## config.mk

```make
export PLATFORM = ihp-sg13g2
export DESIGN_NAME = fifo_tx_serializer
export DESIGN_NICKNAME = d
export VERILOG_FILES = /design/src/rtl/fifo_tx_serializer.sv
export SDC_FILE = /design/constraint.sdc
export NUM_CORES = 1
export LEC_CHECK = 0
export ABC_AREA = 1
export CORE_AREA = 35 35 98 101
export DETAILED_ROUTE_END_ITERATION = 16
export DIE_AREA = 0 0 133 136
export DONT_BUFFER_PORTS = 1
export PLACE_DENSITY = 0.44
export SLEW_MARGIN = 10
export SYNTH_ARGS = -nofsm -noshare
export SYNTH_HDL_FRONTEND = slang
export SYNTH_SLANG_ARGS = --single-unit
export TNS_END_PERCENT = 30
```

## constraint.sdc

```tcl
create_clock -name clk -period 0.95 [get_ports clk]
set_input_delay 0.1425 -clock clk [delete_from_list [all_inputs] [get_ports clk]]
set_output_delay 0.1425 -clock clk [all_outputs]
set_load 0.02 [all_outputs]
```

## src/rtl/fifo_tx_serializer.sv

```systemverilog
// -----------------------------------------------------------------------------
// fifo_tx_serializer
//
// Drain stage between the FIFO read port and the board-level serial pin.
// Whenever the FIFO is non-empty and transmission is enabled, one word is
// popped and sent as an asynchronous serial frame: start bit (0), DATA_W data
// bits LSB first, stop bit (1). Every bit lasts CLKS_PER_BIT clocks.
//
// Ports
//   clk         in   system clock, rising edge
//   rst         in   asynchronous reset, active-high
//   tx_en       in   1 = allowed to start a new frame
//   fifo_empty  in   FIFO empty flag
//   fifo_data   in   FIFO read data, valid one clk after fifo_rd is sampled
//   fifo_rd     out  read strobe (combinational, IDLE state only)
//   tx_out      out  serial line, idles high, registered
//   busy        out  1 while state != IDLE
//   frame_done  out  1-cycle pulse in the last cycle of the stop bit
// -----------------------------------------------------------------------------
module fifo_tx_serializer #(
    parameter int DATA_W       = 4,
    parameter int CLKS_PER_BIT = 4
) (
    input  logic              clk,
    input  logic              rst,
    input  logic              tx_en,
    input  logic              fifo_empty,
    input  logic [DATA_W-1:0] fifo_data,
    output logic              fifo_rd,
    output logic              tx_out,
    output logic              busy,
    output logic              frame_done
);

    localparam int BIT_W  = (DATA_W > 1)       ? $clog2(DATA_W)       : 1;
    localparam int BAUD_W = (CLKS_PER_BIT > 1) ? $clog2(CLKS_PER_BIT) : 1;

    typedef enum logic [2:0] {
        S_IDLE,
        S_WAIT,
        S_START,
        S_DATA,
        S_STOP
    } state_t;

    state_t              r_state;
    logic [DATA_W-1:0]   r_shift;
    logic [BIT_W-1:0]    r_bit_cnt;
    logic [BAUD_W-1:0]   r_baud;
    logic                r_tx_out;
    logic                r_frame_done;

    logic                w_baud_last;
    logic                w_stop_pre_last;
    logic                w_fifo_rd;
    logic [DATA_W-1:0]   w_shift_next;

    assign w_baud_last     = (r_baud == BAUD_W'(CLKS_PER_BIT - 1));
    // frame_done is registered, so it is armed one cycle before the final
    // stop-bit cycle in order to be high during that final cycle.
    assign w_stop_pre_last = (r_state == S_STOP) && (r_baud == BAUD_W'(CLKS_PER_BIT - 2));
    assign w_shift_next    = r_shift >> 1;

    // Pop request is only ever raised from IDLE; rst gates it so that the
    // strobe is low for the whole reset interval, even with the clock stopped.
    assign w_fifo_rd = (r_state == S_IDLE) && tx_en && !fifo_empty && !rst;

    // NOTE: all state below uses non-blocking assignments so every register
    // samples pre-edge values; blocking here would create order-dependent races.
    always_ff @(posedge clk or posedge rst) begin
        if (rst) begin
            r_state      <= S_IDLE;
            r_shift      <= '0;
            r_bit_cnt    <= '0;
            r_baud       <= '0;
            r_tx_out     <= 1'b1;
            r_frame_done <= 1'b0;
        end else begin
            r_frame_done <= w_stop_pre_last;
            case (r_state)
                S_IDLE: begin
                    r_baud   <= '0;
                    r_tx_out <= 1'b1;
                    if (w_fifo_rd) begin
                        r_state <= S_WAIT;
                    end
                end
                // Read data becomes valid during this cycle; capture it and
                // drive the start bit from the next edge on.
                S_WAIT: begin
                    r_shift  <= fifo_data;
                    r_baud   <= '0;
                    r_tx_out <= 1'b0;
                    r_state  <= S_START;
                end
                S_START: begin
                    if (w_baud_last) begin
                        r_baud    <= '0;
                        r_bit_cnt <= '0;
                        r_tx_out  <= r_shift[0];
                        r_state   <= S_DATA;
                    end else begin
                        r_baud <= r_baud + BAUD_W'(1);
                    end
                end
                S_DATA: begin
                    if (w_baud_last) begin
                        r_baud <= '0;
                        if (r_bit_cnt == BIT_W'(DATA_W - 1)) begin
                            r_tx_out <= 1'b1;
                            r_state  <= S_STOP;
                        end else begin
                            r_bit_cnt <= r_bit_cnt + BIT_W'(1);
                            r_shift   <= w_shift_next;
                            r_tx_out  <= w_shift_next[0];
                        end
                    end else begin
                        r_baud <= r_baud + BAUD_W'(1);
                    end
                end
                S_STOP: begin
                    r_tx_out <= 1'b1;
                    if (w_baud_last) begin
                        r_baud  <= '0;
                        r_state <= S_IDLE;
                    end else begin
                        r_baud <= r_baud + BAUD_W'(1);
                    end
                end
                default: begin
                    r_baud   <= '0;
                    r_tx_out <= 1'b1;
                    r_state  <= S_IDLE;
                end
            endcase
        end
    end

    assign fifo_rd    = w_fifo_rd;
    assign tx_out     = r_tx_out;
    assign busy       = (r_state != S_IDLE);
    assign frame_done = r_frame_done;

endmodule

```

==> results of run 1 <==
-- final cells by class --
cell class | count | area (um^2) | area share
timing repair buffer | 16 | 136 | 0.0951
sequential | 13 | 642 | 0.449
clock buffer | 3 | 27.2 | 0.0190
multi-input combinational | 63 | 532 | 0.371
inverter | 15 | 88.9 | 0.0621
clock inverter | 1 | 5.44 | 0.00380
-- worst paths after layout --
path | slack (ps) | startpoint | to | depth (start not counted)
setup / recovery | 70 | r_state[2] | r_state[2] | 7
hold / removal | 120 | fifo_data[3] | r_shift[3] | 3
setup reg to reg | 70 | r_state[2] | r_state[2] | 7
hold reg to reg | 290 | r_baud[0] | r_baud[0] | 1
max in group asynchronous | 550 | rst | r_bit_cnt[1] | 2
min in group asynchronous | 270 | rst | r_state[1] | 1
-- per-stage QoR --
stage                      util  worst slack [ps]  area, um^2  instances
after floorplan               -              73.9        1250         91
after global placement    0.355              46.5        1350        103
after detailed placement  0.355              48.8        1350        103
after CTS                 0.365              10.4        1390        107
after global routing      0.376             -17.7        1430        111
final                     0.376              74.7        1430        111
-- synth_stat cells, types with 2 or more instances --
master,number
nand3_1,11
inv_1,13
nor3_1,4
a21oi_1,4
dfrbpq_1,13
nor2_1,6
nand2_2,2
o21ai_1,4
nand2_1,27
nor2b_1,2
-- registers in the layout, indices dropped and copies added, names as in the netlist --
signal      count
r_baud          2
r_state         3
r_bit_cnt       2
r_shift         4
frame_done      1
tx_out          1
-- power groups by stage --
stage / Sequential [mW] / Clock, mW / Combinational [mW]
5_1_grt: 1.18 / 0.205 / 0.835
2_1_floorplan: 1.15 / 0 / 0.492
3_3_place_gp: 1.18 / 0 / 0.707
3_5_place_dp: 1.17 / 0 / 0.702
4_1_cts: 1.16 / 0.194 / 0.708
6_report: 1.17 / 0.183 / 0.737
-- per-layer routing --
layer,GRT usage,wire [um],up-vias
Metal2,0.0385,1120,252
Metal1,-,-,336
Metal3,0.0313,1130,6
Metal4,0,28,0
Metal5,0,0,-
-- logic make-up (layout without fill, tap and decap cells) --
kind of cell,Yosys count,after routing,share of synthesized area
flops,13,13,0.511
compound gates,9,9,0.0669
buf+inv,15,35,0.0713
simple gates,54,54,0.351
-- tightest hold or removal path, delay by kind of cell --
kind | cells | cell delay, ps
simple gates | 3 | 140
-- what timing repair did --
| item | CTS | global route |
|---|---|---|
| setup buffers | 0 | 4 |
| pin swaps | 0 | 2 |
| endpoints found under the setup margin | 1 | 9 |
| resized for setup | 2 | 5 |
| cloned | 0 | 0 |
==> impl_metrics.csv, run 1 <==
group,metric,value,unit
outcome,status,"complete, no violations",
synth,synth_top_cell_area_share,0.511,
critical_path,cp_max_fo,4,
global_route,grt_start_max_net_pins,8,
drt,via_per_inst,5.35,
critical_path,critPathLaunchType,"flop",
pwr,clkPwrFrac,0.088,
placed_design,place_hpwl,1860,um
critical_path,path_cells,"inv_4, nand3_1, nor2b_2, nor2_1, nand2_1, nand2_1, nand2_1",
critical_path,critical_path_class,"reg2reg",
cells_and_area,finalNetCount,120,
pwr,internal_power,1.42,mW
timing,setup_viol,0,
global_route,grt_pass1_vias,583,
synth,syn_area,1250,um^2
critical_path,crit_buf_inv,1,
timing,rsz0062_at_grt,"yes",
clock_network,worstSkewPairLatency,180,ps
floorplan,dieArea,18100,um^2
global_route,grt_overflow,0,
cells_and_area,num-fill-cells,256,
pwr,p_sw,664,uW
synth,syn_nets,99,
timing,final_hold_viol_count,0,
pwr,vdd_ir_drop_max,11.4,mV
critical_path,cp_data_required_time,1010,ps
drt,drt-wirelength-per-cell,20.5,um
cells_and_area,area_growth,14.8,%
synth,yosysUniqueCellTypes,15,
critical_path,critPathArrivalTime,940,ps
critical_path,cp-end-kind,"flop",
floorplan,ios,12,
pwr,p_comb_frac,0.353,
floorplan,die_y,136,um
clock_network,postCtsHoldBufs,0,
timing,drv_fanout,0,
clock_network,cts_sinks,13,
floorplan,nWellTaps,0,
synth,synthFlopType,"dfrbpq_1",
clock_network,cts_buffers,3,
cells_and_area,diodes,0,
clock_network,cts_tree,"done",
drt,routed_wl,2280,um
floorplan,initial_core_util,0.328,
clock_network,clk_path_buf_depth,2,
timing,skew,3.46,ps
placed_design,gp_congestion,0.457,
drt,ant_nets,0,
timing,tightest_slew,216,ps
clock_network,cts_root_buf,"buf_2",
timing,layout_min_cycle_time,875,ps
synth,synthTopCellsByArea,"dfrbpq_1, nand2_1, nand3_1, inv_1, nor2_1",
drt,drtPass1Iterations,4,
timing,tns,0,ps
timing,slew_headroom,0.914,
synth,syn-instance-count,91,
pwr,p_per_area,1460,nW/um^2
flow_run,maxCapViolations,0,
hold_path,hold_path.class,"in2reg",
critical_path,crit_path_top_delay_cell,"dfrbpq_2",
placed_design,port-buffer-count,0,
drt,drc_errors,0,
cells_and_area,final_common_cell,"nand2_1",
clock_network,ctsHtreeMaxLevel,1,
timing,fmax,1140,MHz
floorplan,core,3800,um^2
pwr,finalPower,2.09,mW
timing,fin_crit_sh,0.921,
cells_and_area,final_cell_mix,"nand2_1, inv_1, buf_1",
cells_and_area,drive_above_1_share,0.153,
global_route,grt_usage,0.0173,
synth,yosysTopAreaCell,"dfrbpq_1",
synth,ys_ff_latch,13,
pwr,p_seq_frac,0.559,
floorplan,row_count,16,
global_route,antenna_found_initial,0,
synth,yosysWarnings,1,
drt,num_vias,594,
pwr,p_leak,152,nW
clock_network,path_clk_slew,80,ps
synth,ys_seq_area_frac,0.511,
drt,drt-initial-drc-count,7,
critical_path,critPathMaxStageDelay,230,ps
floorplan,die_w,133,um
global_route,grt_pass1_wl,3450,um
timing,slew_viol_final,0,
critical_path,crit_family,"simple AND/OR/NAND/NOR gates",
pwr,switching_share,0.318,
timing,hold_slack,124,ps
synth,synth.avg_cell_area,13.7,um^2
critical_path,crit_top_cell,"nand2_1",
Note: power is estimated with default switching activity, not from simulation.
==> run 2, diff against run 1 <==
Clock period 0.95 ns to 1.1 ns, I/O delays scaled along.
==> impl_metrics.csv, run 2 (synthesis gave the netlist of run 1 again) <==
group,metric,value,unit
floorplan,nWellTaps,0,
clock_network,worstSkewPairLatency,180,ps
cells_and_area,drive_above_1_share,0.0900,
clock_network,path_clk_slew,70,ps
floorplan,dieArea,18100,um^2
clock_network,cts_buffers,3,
placed_design,place_inst,96,
drt,routed_wl,2230,um
clock_network,cts-resized-gates,0,
clock_network,cts_sinks,13,
drt,drtPass1Iterations,2,
clock_network,cts_tree,"done",
floorplan,core,3800,um^2
timing,slew_headroom,0.899,
floorplan,die_w,133,um
cells_and_area,final_common_cell,"nand2_1",
cells_and_area,postLayoutCellArea,1320,um^2
placed_design,dp_worst_setup_slack,145,ps
cells_and_area,finalNetCount,109,
timing,fin_crit_sh,0.916,
critical_path,critPathLaunchType,"flop",
cells_and_area,final_cell_mix,"nand2_1, inv_1, dfrbpq_1",
clock_network,postCtsHoldBufs,0,
global_route,grt_overflow,0,
drt,drt-wirelength-per-cell,22.3,um
timing,worst_slack,92.7,ps
pwr,vdd_ir_drop_max,7.42,mV
timing,layout_min_cycle_time,1010,ps
timing,skew,1.37,ps
hold_path,hold_path.class,"in2reg",
cells_and_area,regMostFlops,"r_shift",
global_route,antenna_found_initial,0,
drt,wl_metal3,1100,um
cells_and_area,top_regs,"r_shift (4), r_state (3)",
timing,rsz0062_at_grt,"no",
clock_network,post-cts-setup-buffer-count,0,
placed_design,post_dp_cell_area,1280,um^2
critical_path,cp-end-kind,"output port",
cells_and_area,num-fill-cells,268,
pwr,p_per_area,1290,nW/um^2
cells_and_area,instances_no_fill,100,
drt,drc_errors,0,
outcome,status,"complete, no violations",
timing,fmax,993,MHz
placed_design,gp_congestion,0.454,
floorplan,die_y,136,um
flow_run,maxCapViolations,0,
cells_and_area,largest_register_ffs,4,
clock_network,ctsHtreeMaxLevel,1,
floorplan,ios,12,
timing,tightest_slew,252,ps
timing,tns,0,ps
clock_network,clk_path_buf_depth,2,
drt,drt-initial-drc-count,12,
cells_and_area,utilization,0.346,
pwr,p_leak,156,nW
global_route,grt_pass1_wl,3460,um
global_route,grt_usage,0.0179,
timing,setup_viol,0,
drt,num_vias,558,
timing,slew_viol_final,0,
floorplan,row_count,16,
critical_path,cp_max_fo,8,
drt,wl_metal4,7,um
cells_and_area,area_growth,5.68,%
placed_design,place_hpwl,1800,um
global_route,grt_start_max_net_pins,9,
placed_design,port-buffer-count,0,
cells_and_area,diodes,0,
global_route,grt_pass1_vias,584,
critical_path,critPathArrivalTime,840,ps
floorplan,initial_core_util,0.328,
timing,final_hold_viol_count,0,
timing,drv_fanout,0,
critical_path,critical_path_class,"reg2out",
drt,via_per_inst,5.58,
drt,ant_nets,0,
clock_network,cts_root_buf,"buf_2",
drt,wl_metal2,1120,um
critical_path,cp_data_required_time,940,ps
-- run 2: cell count changes in the layout (fill, tap and decap cells not counted) --
cell	change
buf_2	-1
nand2_2	-2
nand2_1	+2
dfrbpq_1	+3
buf_1	-9
nor2_1	+1
dfrbpq_2	-3
buf_8	-1
nor2_2	-1
-- run 2: worst paths after layout --
kind,slack [ps],to,from,cells after the start
max,90,fifo_rd,r_state[0],4
min,150,r_shift[3],fifo_data[3],3
max reg2reg,110,r_shift[2],r_state[0],6
min reg2reg,300,r_baud[0],r_baud[0],1
max in group asynchronous,650,tx_out,rst,2
min in group asynchronous,260,r_state[0],rst,1
-- run 2: routing by layer --
layer   vias to the layer above  global-route usage  part of all wire
Metal1                      316                   -                 -
Metal2                      240              0.0396              0.50
Metal4                        0                   0            0.0031
Metal5                        -                   0                 0
Metal3                        2              0.0328              0.49
-- run 2: area by class of cell --
class / count / area (um^2) / share of cell area
sequential: 13 / 637 / 0.483
multi-input combinational: 63 / 521 / 0.395
inverter: 15 / 88.9 / 0.0675
timing repair buffer: 5 / 38.1 / 0.0289
clock buffer: 3 / 27.2 / 0.0207
clock inverter: 1 / 5.44 / 0.00413
-- run 2: worst max-delay path, cell delays in order (launching register included) --
cell	delay, ps
dfrbpq_1	260
nor2_1	100
nand2_1	100
nor2b_1	70
buf_1	140
-- run 2: power by group --
part / internal (mW) / switching (mW)
sequential: 0.910 / 0.0910
combinational: 0.191 / 0.351
clock: 0.0577 / 0.0998
total: 1.16 / 0.542
-- run 2: metrics by stage --
stage          power [mW]  hold slack [ps]
2_1_floorplan        1.42              251
3_3_place_gp         1.57              266
3_5_place_dp         1.56              268
4_1_cts              1.72              154
5_1_grt              1.82              142
6_report             1.70              150
